### src/rtl/data_memory_bank.sv
// data_memory_bank: CPU data memory with a valid/ready request port and a
// one-cycle-latency registered response. A hardware init walker rewrites every
// word after Reset or Clear (two preset addresses get their own values), so the
// storage array carries no reset and can map onto block RAM.
module data_memory_bank #(
    parameter int                DATA_W       = 8,
    parameter int                ADDR_W       = 5,
    parameter int                DEPTH        = 32,
    parameter logic [DATA_W-1:0] FILL_VAL     = 8'h00,
    parameter logic [ADDR_W-1:0] PRESET0_ADDR = 5'h1B,
    parameter logic [DATA_W-1:0] PRESET0_VAL  = 8'hFF,
    parameter logic [ADDR_W-1:0] PRESET1_ADDR = 5'h1C,
    parameter logic [DATA_W-1:0] PRESET1_VAL  = 8'hAA
) (
    input  logic              Clk,
    input  logic              Reset,
    input  logic              Clear,
    input  logic              Req_valid,
    output logic              Req_ready,
    input  logic              Req_we,
    input  logic [ADDR_W-1:0] Req_addr,
    input  logic [DATA_W-1:0] Req_wdata,
    output logic              Rsp_valid,
    output logic [DATA_W-1:0] Rsp_rdata,
    output logic              Addr_err,
    output logic              Init_done
);

    typedef enum logic {
        ST_INIT  = 1'b0,
        ST_READY = 1'b1
    } state_t;

    // Pointer is one bit wider than the address so DEPTH = 2**ADDR_W ends cleanly.
    localparam logic [ADDR_W:0] DEPTH_W  = (ADDR_W+1)'(DEPTH);
    localparam logic [ADDR_W:0] LAST_PTR = (ADDR_W+1)'(DEPTH - 1);

    logic [DATA_W-1:0] mem [DEPTH];

    state_t            state;
    state_t            state_nxt;
    logic [ADDR_W:0]   init_ptr;
    logic [ADDR_W:0]   init_ptr_nxt;
    logic [ADDR_W-1:0] init_idx;
    logic [DATA_W-1:0] init_val;
    logic              accept;
    logic              in_range;

    // Request captured at the accept edge; the response is formed one edge later.
    logic              pend_valid;
    logic              pend_we;
    logic              pend_err;
    logic [ADDR_W-1:0] pend_addr;
    logic [DATA_W-1:0] pend_wdata;

    assign init_idx  = init_ptr[ADDR_W-1:0];
    assign in_range  = ({1'b0, Req_addr} < DEPTH_W);
    assign Init_done = (state == ST_READY);
    // Clear and Reset both outrank a request, so they withdraw ready combinationally.
    assign Req_ready = (state == ST_READY) && !Clear && !Reset;
    assign accept    = Req_valid && Req_ready;

    // State register and init walk pointer.
    always_ff @(posedge Clk) begin
        if (Reset) begin
            state    <= ST_INIT;
            init_ptr <= '0;
        end else begin
            state    <= state_nxt;
            init_ptr <= init_ptr_nxt;
        end
    end

    // Next-state logic: walk every word once, then serve requests until Clear.
    always_comb begin
        state_nxt    = state;
        init_ptr_nxt = init_ptr;
        case (state)
            ST_INIT: begin
                init_ptr_nxt = init_ptr + 1'b1;
                if (init_ptr == LAST_PTR) begin
                    state_nxt = ST_READY;
                end
            end
            ST_READY: begin
                if (Clear) begin
                    state_nxt    = ST_INIT;
                    init_ptr_nxt = '0;
                end
            end
            default: begin
                state_nxt    = ST_INIT;
                init_ptr_nxt = '0;
            end
        endcase
    end

    // Init value for the current walk position; PRESET0 takes precedence.
    always_comb begin
        init_val = FILL_VAL;
        if (init_idx == PRESET0_ADDR) begin
            init_val = PRESET0_VAL;
        end else if (init_idx == PRESET1_ADDR) begin
            init_val = PRESET1_VAL;
        end
    end

    // Single write port shared by the init walker and accepted in-range writes.
    always_ff @(posedge Clk) begin
        if (!Reset) begin
            if (state == ST_INIT) begin
                mem[init_idx] <= init_val;
            end else if (accept && Req_we && in_range) begin
                mem[Req_addr] <= Req_wdata;
            end
        end
    end

    // Capture the accepted request; a reset drops anything pending.
    always_ff @(posedge Clk) begin
        if (Reset) begin
            pend_valid <= 1'b0;
        end else begin
            pend_valid <= accept;
            if (accept) begin
                pend_we    <= Req_we;
                pend_err   <= !in_range;
                pend_addr  <= Req_addr;
                pend_wdata <= Req_wdata;
            end
        end
    end

    // Response register: read data, write echo, or zero for an out-of-range address.
    always_ff @(posedge Clk) begin
        if (Reset) begin
            Rsp_valid <= 1'b0;
            Addr_err  <= 1'b0;
            Rsp_rdata <= '0;
        end else begin
            Rsp_valid <= pend_valid;
            Addr_err  <= pend_valid && pend_err;
            if (pend_valid) begin
                if (pend_err) begin
                    Rsp_rdata <= '0;
                end else if (pend_we) begin
                    Rsp_rdata <= pend_wdata;
                end else begin
                    Rsp_rdata <= mem[pend_addr];
                end
            end
        end
    end

endmodule

### config.mk
export PLATFORM = asap7
export DESIGN_NAME = data_memory_bank
export DESIGN_NICKNAME = d
export VERILOG_FILES = /design/src/rtl/data_memory_bank.sv
export SDC_FILE = /design/constraint.sdc
export NUM_CORES = 1
export LEC_CHECK = 0
export ABC_AREA = 0
export BUFFER_PORTS_ARGS = -buffer_cell BUFx2_ASAP7_75t_R
export CAP_MARGIN = 25
export CORE_MARGIN = 0.5
export CORE_UTILIZATION = 35
export CORNER = WC
export DETAILED_ROUTE_END_ITERATION = 10
export GPL_TIMING_DRIVEN = 0
export PLACE_DENSITY = 0.51
export SLEW_MARGIN = 20
export SYNTH_ARGS = -nofsm -noshare
export SYNTH_HDL_FRONTEND = slang
export SYNTH_SLANG_ARGS = --single-unit
export TNS_END_PERCENT = 100
### constraint.sdc
# times in ps, capacitances in fF
create_clock -name Clk -period 690 [get_ports Clk]
set_clock_uncertainty 20 [all_clocks]
set_input_delay 172.5 -clock Clk [delete_from_list [all_inputs] [get_ports Clk]]
set_output_delay 172.5 -clock Clk [all_outputs]
set_load 5 [all_outputs]
==> qor.json, run 1 <==
{
  "run_status": "finished clean",
  "ctsHoldBuffers": 0,
  "design_area_um2": 221,
  "required_time_of_the_worst_setup_path_ps": 796,
  "port-buffer-count": 26,
  "setup.reg_to_reg.worst_slack_ps": 48,
  "layout-drive-gt1-share_pct": 39.4,
  "drt-vias-per-instance": 7.97,
  "worst_setup_hold_path_clk_slew_ps": 25,
  "crit_path_max_fanout": 10,
  "drtPass1Iterations": 4,
  "max-slew-margin-rel_pct": 54.4,
  "unrepaired_setup_endpoints_after_global_routing": "no",
  "place_congestion": 0.580,
  "cts_htree_levels": 1,
  "cts_sinks": 292,
  "coreArea_um2": 581,
  "max-vdd-ir-drop_mv": 1.42,
  "grt_pass1_wl_mm": 8.08,
  "netlist_area_pre_place_um2": 206,
  "worst_hold_path_type": "input pin to flop",
  "timing_worst_setup_path_type": "flop to flop",
  "worst_ep_arrival_time_ps": 748,
  "leakage_nw": 3180,
  "setup_tns_final_ps": 0,
  "post-route-drc-count": 0,
  "via_count_of_the_first_global_routing_pass": 12400,
  "hold_violations": 0,
  "fin_crit_sh_pct": 93.0,
  "timing_max_transition_violations_final": 0,
  "syn_avg_cell_area_um2": 0.130,
  "worst_hold_path.num_cells": 2,
  "detailedRoute.firstIterationViolations": 327,
  "fp.dieArea_um2": 637,
  "number_of_placement_rows": 89,
  "ys_seq_area_share_pct": 41.4,
  "chipWidth_um": 25.2,
  "multi_input_combinational_cell_area_um2": 101,
  "power.density_mw_per_mm2": 4500,
  "placed_cell_area_um2": 213,
  "design.portCount": 30,
  "routed-via-count": 14500,
  "grt-ovfl-total": 0,
  "route.final.wire_length_mm": 5.71,
  "cts.repair.resized": 0,
  "groute.usage.overall_pct": 10.5,
  "synth.yosys.warnings": 1,
  "synth_nets": 1602,
  "initial_core_util_pct": 35.4,
  "timing.fmax_mhz": 1560,
  "ant_nets": 0,
  "die_h_um": 25.2,
  "synth.lib_cells_used.distinct": 36,
  "worstSkewPairLatency_ps": 130,
  "register_area_um2": 85.1,
  "worst_setup_path_end_kind": "flop",
  "place.detailed.hpwl_mm": 4.10,
  "syn_inst": 1584,
  "ys_seq_elements": 292,
  "cts_inserted_buffers": 19,
  "finish_stage_setup_viols": 0,
  "nFillCells": 2800,
  "post-route-min-period_ps": 642,
  "wl_per_cell_um": 3.13,
  "max_cap_violations": 0,
  "worstMarginPinSlew_ps": 146,
  "kind_of_start_point_of_the_critical_path": "flop",
  "post-cts-setup-buffer-count": 0,
  "layout_nets": 1649,
  "tritoncts": "done",
  "antenna-diode-count": 0,
  "area_growth_pct": 7.64,
  "cts-root-buf": "BUFx8_ASAP7_75t_R",
  "worst-r2r-cell-count": 8,
  "buffer_levels_on_the_longest_clock_path": 3,
  "grt_max_degree": 22
}
## critical path: stages (launching register included)
cell and delay [ps]:
DFFHQNx1_ASAP7_75t_R 120, INVx1_ASAP7_75t_R 82, AND2x2_ASAP7_75t_R 70, BUFx2_ASAP7_75t_R 61
OA211x2_ASAP7_75t_R 70, OR4x1_ASAP7_75t_R 66, OA211x2_ASAP7_75t_R 60, AO32x1_ASAP7_75t_R 50
BUFx2_ASAP7_75t_R 29
## area by class of cell
class	instances	share of cell area [%]
Timing Repair Buffer	26	0.856
Sequential cell	292	38.5
Tap cell	178	2.35
Inverter	109	2.17
Multi-Input combinational cell	1034	45.5
Clock inverter	2	0.224
Tie cell	1	0.0198
Clock buffer	32	3.67
Buffer	148	6.73
## where the power goes
group          total (mW)  internal, mW  leakage [nW]  switching (mW)
clock network       0.342         0.193           177           0.149
registers           0.489         0.464           908          0.0232
logic               0.164        0.0893          2090          0.0730
## sequential cells by signal, summed over array words and instances, names as in the netlist, named ones only
| register | count |
|---|---|
| pend_valid | 1 |
| pend_addr | 5 |
| pend_wdata | 8 |
| pend_we | 1 |
| mem | 256 |
| Rsp_rdata | 8 |
| Init_done | 1 |
| init_ptr | 6 |
| Rsp_valid | 1 |
## synthesized netlist by cell type (all sizes together)
master  count  area [um2]
OA211      77        8.98
AOI21       1       0.117
OR4        18        1.84
OR3        16        1.40
OA33        4       0.583
DFFHQN    292        85.1
XNOR2       2       0.321
INV       109        4.80
NOR2       32        2.86
AND4        2       0.219
OAI22       1       0.146
XOR2        1       0.160
OR2        13        1.14
AND3       11       0.962
AO221       4       0.583
OR5         5       0.627
BUF       148        14.9
AOI22      12        1.75
AO32       16        1.87
OAI21      12        1.40
NAND2     315        28.1
AO33       11        1.60
OA21      273        27.9
TIELO       1      0.0437
AND2       43        3.76
AO21      163        14.3
AND5        2       0.233
## through the flow
| stage | setup WS, ps | std cells | total power [mW] | hold slack [ps] | utilization, % |
|---|---|---|---|---|---|
| 5_1_grt | 48.9 | 1822 | 1.02 | 28.6 | 38.1 |
| 2_1_floorplan | 84.1 | 1584 | 0.637 | 72.8 | - |
| 6_report | 48.3 | 1822 | 0.995 | 37.7 | 38.1 |
| 3_5_place_dp | 12.4 | 1788 | 0.664 | 75.7 | 36.6 |
| 4_1_cts | 74.6 | 1822 | 0.997 | 30.9 | 38.1 |
| 3_3_place_gp | 15.0 | 1788 | 0.664 | 75.3 | 36.6 |
## logic make-up (layout without fill, tap and decap cells)
logic type / count (synthesis) / in the layout / synth area share, %
compound gates: 574 / 574 / 28.8
flops: 292 / 292 / 41.4
simple gates: 457 / 457 / 20.0
other cells: 1 / 1 / 0.0213
buf+inv: 257 / 317 / 9.57
xor+xnor: 3 / 3 / 0.234
## per-layer routing
metal  global-route usage (%)  wire, um
M5                       1.28        68
M4                       2.04       382
M3                       21.2      2740
M6                          0         0
M7                          0         0
M2                       26.6      2520
## cell usage in the layout, fill, tap and decap left out, drive strengths merged
master | netlist | routed
XNOR2 | 2 | 2
TIELO | 1 | 1
OR2 | 13 | 13
AND2 | 43 | 43
AO21 | 163 | 163
OR3 | 16 | 16
NOR2 | 32 | 32
AO33 | 11 | 11
XOR2 | 1 | 1
DFFHQN | 292 | 292
OR4 | 18 | 18
AOI22 | 12 | 12
OA21 | 273 | 273
AO32 | 16 | 16
OAI22 | 1 | 1
OR5 | 5 | 5
OA211 | 77 | 77
NAND2 | 315 | 315
AO221 | 4 | 4
CKINVDC | 0 | 1
AND4 | 2 | 2
AND3 | 11 | 11
OA33 | 4 | 4
INV | 109 | 110
BUF | 148 | 206
AOI21 | 1 | 1
OAI21 | 12 | 12
AND5 | 2 | 2
## final timing paths
check	endpoint	from
hold reg to reg	mem[16][0]	mem[16][0]
setup reg to reg	Rsp_rdata[0]	flop
hold / removal	init_ptr[0]	Reset
setup / recovery	Rsp_rdata[0]	flop
(Power assumes the default switching activity.)
==> run 2: changes to the inputs <==
--- a/config.mk
+++ b/config.mk
@@ -13,7 +13,9 @@
 export CORNER = WC
 export DETAILED_ROUTE_END_ITERATION = 10
 export GPL_TIMING_DRIVEN = 0
+export HOLD_SLACK_MARGIN = 10.0
 export PLACE_DENSITY = 0.51
+export REMOVE_ABC_BUFFERS = 1
 export SLEW_MARGIN = 20
 export SYNTH_ARGS = -nofsm -noshare
 export SYNTH_HDL_FRONTEND = slang
==> run 2 against run 1 <==
Effect of this change: hold slack better by 22 ps; power down 3.5%; first-iteration DRC count down 12%; flip-flop and latch count unchanged; clock-buffer cell count down 2; design area down 2.9%; sequential power about the same; register-to-register slack worse by 46 ps; critical path depth down 3.
==> qor.json, run 2 (synthesized netlist as in run 1, its figures left out) <==
{
  "run_status": "finished clean",
  "grt_max_degree": 37,
  "coreArea_um2": 581,
  "number_of_placement_rows": 89,
  "registers.top_by_ff_count": "mem",
  "initial_core_util_pct": 35.4,
  "wl_per_cell_um": 2.71,
  "worstSkewPairLatency_ps": 126,
  "ctsHoldBuffers": 0,
  "design_area_um2": 215,
  "ant_nets": 0,
  "largest_registers": "mem: 256 flops, Rsp_rdata: 8 flops, pend_wdata: 8 flops",
  "cts_sinks": 292,
  "chipWidth_um": 25.2,
  "timing.hold.ws_ps": 59.8,
  "rr_endpoint": "mem[10][7]",
  "max-slew-margin-rel_pct": 29.8,
  "design.portCount": 30,
  "required_time_of_the_worst_setup_path_ps": 773,
  "power.density_mw_per_mm2": 4470,
  "worst_r2r_startpoint": "Init_done",
  "finish.cell_count_without_fillers": 1723,
  "detailedRoute.firstIterationViolations": 287,
  "setup_tns_final_ps": 0,
  "drtPass1Iterations": 4,
  "max-vdd-ir-drop_mv": 1.59,
  "timing_max_transition_violations_final": 0,
  "place_congestion": 0.546,
  "worst_ep_arrival_time_ps": 771,
  "tritoncts": "done",
  "drt-vias-per-instance": 7.96,
  "die_h_um": 25.2,
  "placement.setup.worst_slack_ps": -137,
  "worst_hold_path_type": "input pin to flop",
  "unrepaired_setup_endpoints_after_global_routing": "yes",
  "timing.fmax_mhz": 1450,
  "crit_path_max_fanout": 19,
  "finalWorstSetupSlack_ps": 1.86,
  "crit_end": "mem[10][7]",
  "post-route-drc-count": 0,
  "antenna-diode-count": 0,
  "kind_of_start_point_of_the_critical_path": "flop",
  "layout_nets": 1552,
  "via_count_of_the_first_global_routing_pass": 11600,
  "groute.usage.overall_pct": 8.62,
  "grt_pass1_wl_mm": 6.87,
  "place.detailed.hpwl_mm": 3.04,
  "route.final.wire_length_mm": 4.67,
  "grt-ovfl-total": 0,
  "crit_path_start": "Init_done",
  "cts_inserted_buffers": 18,
  "max_ffs_per_register": 256,
  "worst-r2r-cell-count": 5,
  "finish_stage_setup_viols": 0,
  "cts_htree_levels": 1,
  "cts-root-buf": "BUFx8_ASAP7_75t_R",
  "fp.dieArea_um2": 637,
  "layout-drive-gt1-share_pct": 37.0,
  "buffer_levels_on_the_longest_clock_path": 3,
  "most-common-layout-cells": "300 x NAND2x1_ASAP7_75t_R, 290 x DFFHQNx1_ASAP7_75t_R, 273 x OA21x2_ASAP7_75t_R, 151 x AO21x1_ASAP7_75t_R, 106 x INVx1_ASAP7_75t_R",
  "setup.reg_to_reg.worst_slack_ps": 2,
  "placed_cell_area_um2": 205,
  "worst_setup_hold_path_clk_slew_ps": 23,
  "worst_setup_path_end_kind": "flop",
  "dp_cells": 1680,
  "fin_crit_sh_pct": 99.7,
  "worstMarginPinSlew_ps": 225,
  "port-buffer-count": 28,
  "leakage_nw": 3080,
  "area_growth_pct": 4.53,
  "post-route-min-period_ps": 688,
  "routed-via-count": 13700,
  "timing_worst_setup_path_type": "flop to flop",
  "max_cap_violations": 0,
  "most_common_library_cell_in_the_layout_ignoring_fill_and_taps": "NAND2x1_ASAP7_75t_R",
  "hold_violations": 0
}
## run 2: changes by cell type in the layout (fill, tap and decap cells not counted), moves of 3 or more
cell,previous run,this run
BUFx10_ASAP7_75t_R,4,13
NAND2x2_ASAP7_75t_R,9,15
BUFx3_ASAP7_75t_R,21,3
AO21x1_ASAP7_75t_R,163,151
BUFx4f_ASAP7_75t_R,10,7
BUFx12f_ASAP7_75t_R,16,6
BUFx2_ASAP7_75t_R,126,31
BUFx12_ASAP7_75t_R,0,4
NAND2x1_ASAP7_75t_R,306,300
BUFx6f_ASAP7_75t_R,8,22
AO21x2_ASAP7_75t_R,0,12
## run 2: timing repair
item	CTS	global route
cloned	1	0
setup buffers	0	11
gates resized for setup	7	1
setup endpoints to repair	70	84
pin swaps	2	9
## run 2: metrics by stage
stage                     util (%)  total power [mW]
final                         37.0             0.960
after global routing          37.0             0.987
after CTS                     36.7             0.964
after detailed placement      35.3             0.657
after global placement        34.1             0.656
after floorplan                  -             0.634
## run 2: layout make-up
type                    instances  area (um2)
clock buffers                  30        7.39
clock inverters                 1       0.102
fillers                      2711         366
inverters                     109        4.86
multi-input cells            1035         101
flip-flops and latches        292        85.2
well taps                     178        5.19
tie cells                       1      0.0437
repair buffers                 77        10.7
## run 2: report_power, final
part / total, mW / switching (mW) / internal [mW]
clock: 0.314 / 0.141 / 0.174
sequential: 0.490 / 0.0246 / 0.465
combinational: 0.156 / 0.0637 / 0.0902
## run 2: critical path, cell delays in order, from the launching register on
cell	delay (ps)
DFFHQNx1_ASAP7_75t_R	143
OR3x1_ASAP7_75t_R	89
NOR2x2_ASAP7_75t_R	80
AO33x2_ASAP7_75t_R	138
NAND2x1_ASAP7_75t_R	112
OA21x2_ASAP7_75t_R	61
## run 2: metal layers
| layer | share of wire (%) | routed length, um | vias up | global-route usage (%) |
|---|---|---|---|---|
| M4 | 6.9 | 322 | 42 | 1.24 |
| M3 | 45 | 2100 | 595 | 16.0 |
| M5 | 1.2 | 54 | 0 | 1.12 |
| M6 | 0 | 0 | 0 | 0 |
| M1 | - | - | 5244 | - |
| M2 | 47 | 2200 | 7839 | 23.7 |
| M7 | 0 | 0 | - | 0 |
## run 2: how the worst min path moves through the flow
stage,depth (start not counted),slack [ps],from,endpoint
2_1_floorplan,2,74,mem[16][3],mem[16][3]
3_3_place_gp,2,76,mem[16][3],mem[16][3]
3_5_place_dp,2,75,mem[16][3],mem[16][3]
4_1_cts,2,54,Reset,init_ptr[0]
5_1_grt,2,54,Reset,init_ptr[0]
6_report,2,60,Reset,init_ptr[0]
==> run 3: changes to the inputs <==
--- a/config.mk
+++ b/config.mk
@@ -14,7 +14,7 @@
 export DETAILED_ROUTE_END_ITERATION = 10
 export GPL_TIMING_DRIVEN = 0
 export HOLD_SLACK_MARGIN = 10.0
-export PLACE_DENSITY = 0.51
+export PLACE_DENSITY_LB_ADDON = 0.15
 export REMOVE_ABC_BUFFERS = 1
 export SLEW_MARGIN = 20
 export SYNTH_ARGS = -nofsm -noshare
==> run 3 against run 2 <==
Effect of this change: flip-flop and latch count is the same; register-to-register slack better by 21 ps; power decreased by 2.6%; non-clock buffer count down 3; hold slack improved by 1.9 ps; critical path depth grew 3; largest power group unchanged; maximum frequency increased by 3.2%; setup slack gained 21 ps; critical endpoint is now mem[31][6]; wire length up 2.9%; via count fell by 0.74%; global-route usage grew 0.24 points.
==> qor.json, run 3 (synthesized netlist as in run 1, its figures left out) <==
{
  "run_status": "finished clean",
  "coreArea_um2": 581,
  "setup_tns_final_ps": 0,
  "finish.cell_count_without_fillers": 1719,
  "placed_cell_area_um2": 205,
  "area_growth_pct": 3.73,
  "power.density_mw_per_mm2": 4380,
  "number_of_placement_rows": 89,
  "place_congestion": 0.538,
  "grt_max_degree": 38,
  "antenna-diode-count": 0,
  "layout_nets": 1550,
  "buffer_levels_on_the_longest_clock_path": 3,
  "timing.hold.ws_ps": 61.7,
  "unrepaired_setup_endpoints_after_global_routing": "no",
  "die_h_um": 25.2,
  "leakage_nw": 3040,
  "drtPass1Iterations": 6,
  "hold_violations": 0,
  "finish_stage_setup_viols": 0,
  "kind_of_start_point_of_the_critical_path": "flop",
  "required_time_of_the_worst_setup_path_ps": 773,
  "chipWidth_um": 25.2,
  "via_count_of_the_first_global_routing_pass": 11700,
  "max-vdd-ir-drop_mv": 1.50,
  "drt-vias-per-instance": 7.92,
  "max_ffs_per_register": 256,
  "tritoncts": "done",
  "fin_crit_sh_pct": 96.6,
  "most-common-layout-cells": "300 x NAND2x1_ASAP7_75t_R, 289 x DFFHQNx1_ASAP7_75t_R, 273 x OA21x2_ASAP7_75t_R, 152 x AO21x1_ASAP7_75t_R, 105 x INVx1_ASAP7_75t_R",
  "groute.usage.overall_pct": 8.86,
  "place.detailed.hpwl_mm": 3.11,
  "max-slew-margin-rel_pct": 27.8,
  "cts_sinks": 292,
  "cts_inserted_buffers": 19,
  "cts-root-buf": "BUFx8_ASAP7_75t_R",
  "timing.fmax_mhz": 1500,
  "timing_worst_setup_path_type": "flop to flop",
  "worst_ep_arrival_time_ps": 750,
  "ant_nets": 0,
  "p_total_mw": 0.935,
  "utilization_pct": 36.7,
  "timing_max_transition_violations_final": 0,
  "dp_cells": 1680,
  "fp.dieArea_um2": 637,
  "post-route-drc-count": 0,
  "route.final.wire_length_mm": 4.81,
  "grt-ovfl-total": 0,
  "max_cap_violations": 0,
  "most_common_library_cell_in_the_layout_ignoring_fill_and_taps": "NAND2x1_ASAP7_75t_R",
  "largest_registers": "mem: 256 flops, Rsp_rdata: 8 flops, pend_wdata: 8 flops",
  "design.portCount": 30,
  "worst_setup_hold_path_clk_slew_ps": 23,
  "placement.setup.worst_slack_ps": -131,
  "nFillCells": 2703,
  "finalWorstSetupSlack_ps": 23.3,
  "grt_pass1_wl_mm": 7.04,
  "crit_path_max_fanout": 19,
  "layout-drive-gt1-share_pct": 36.9,
  "ctsHoldBuffers": 0,
  "routed-via-count": 13600,
  "worstMarginPinSlew_ps": 231,
  "design_area_um2": 213,
  "worst_setup_path_end_kind": "flop",
  "port-buffer-count": 28,
  "registers.top_by_ff_count": "mem",
  "wl_per_cell_um": 2.80,
  "initial_core_util_pct": 35.4,
  "cts_htree_levels": 1,
  "detailedRoute.firstIterationViolations": 318,
  "worst_hold_path_type": "input pin to flop",
  "post-route-min-period_ps": 667,
  "worstSkewPairLatency_ps": 127
}
[run 3: critical path, stage by stage, from the launching register on]
cell and delay, ps:
DFFHQNx2_ASAP7_75t_R 124, OR3x1_ASAP7_75t_R 80, NOR2x2_ASAP7_75t_R 81, AO32x2_ASAP7_75t_R 78
BUFx12_ASAP7_75t_R 45, BUFx10_ASAP7_75t_R 44, NAND2x1_ASAP7_75t_R 65, BUFx4f_ASAP7_75t_R 59
OA21x2_ASAP7_75t_R 36
[run 3: path summary, 6_finish.rpt]
kind / startpoint / to / slack [ps] / cells past startpoint
min: Reset / init_ptr[0] / 62 / 2
max reg2reg: Init_done / mem[31][6] / 23 / 8
max: Init_done / mem[31][6] / 23 / 8
min reg2reg: mem[6][7] / mem[6][7] / 77 / 2
[run 3: layer usage]
layer  wire length [um]  share of wire, %  up-vias  track usage [%]
M1                    -                 -     5238                -
M2                 2250                47     7806             23.8
M3                 2200                46      534             17.0
M4                  305               6.3       40             1.25
M5                   51               1.1        0             1.12
M6                    0                 0        0                0
M7                    0                 0        -                0
[run 3: repair_timing]
| action | in CTS | in global routing |
|---|---|---|
| setup endpoints to repair | 66 | 108 |
| setup buffers | 0 | 6 |
| pin swaps | 2 | 2 |
| gates resized for setup | 7 | 1 |
| cloned | 1 | 0 |
[run 3: area by class of cell]
cell class | count | area, um2 | area share (%)
clock inverter | 3 | 0.292 | 0.137
tap | 178 | 5.19 | 2.43
inverter | 109 | 4.87 | 2.28
sequential | 292 | 85.2 | 39.9
clock buffer | 27 | 6.37 | 2.99
multi-input combinational | 1035 | 101 | 47.5
tie | 1 | 0.0437 | 0.0205
timing repair buffer | 74 | 9.90 | 4.64
[run 3: report_power, final]
part           leakage (nW)  switching, mW  internal (mW)
registers               911         0.0245          0.465
logic                  2000         0.0640         0.0893
clock network           138          0.140          0.150
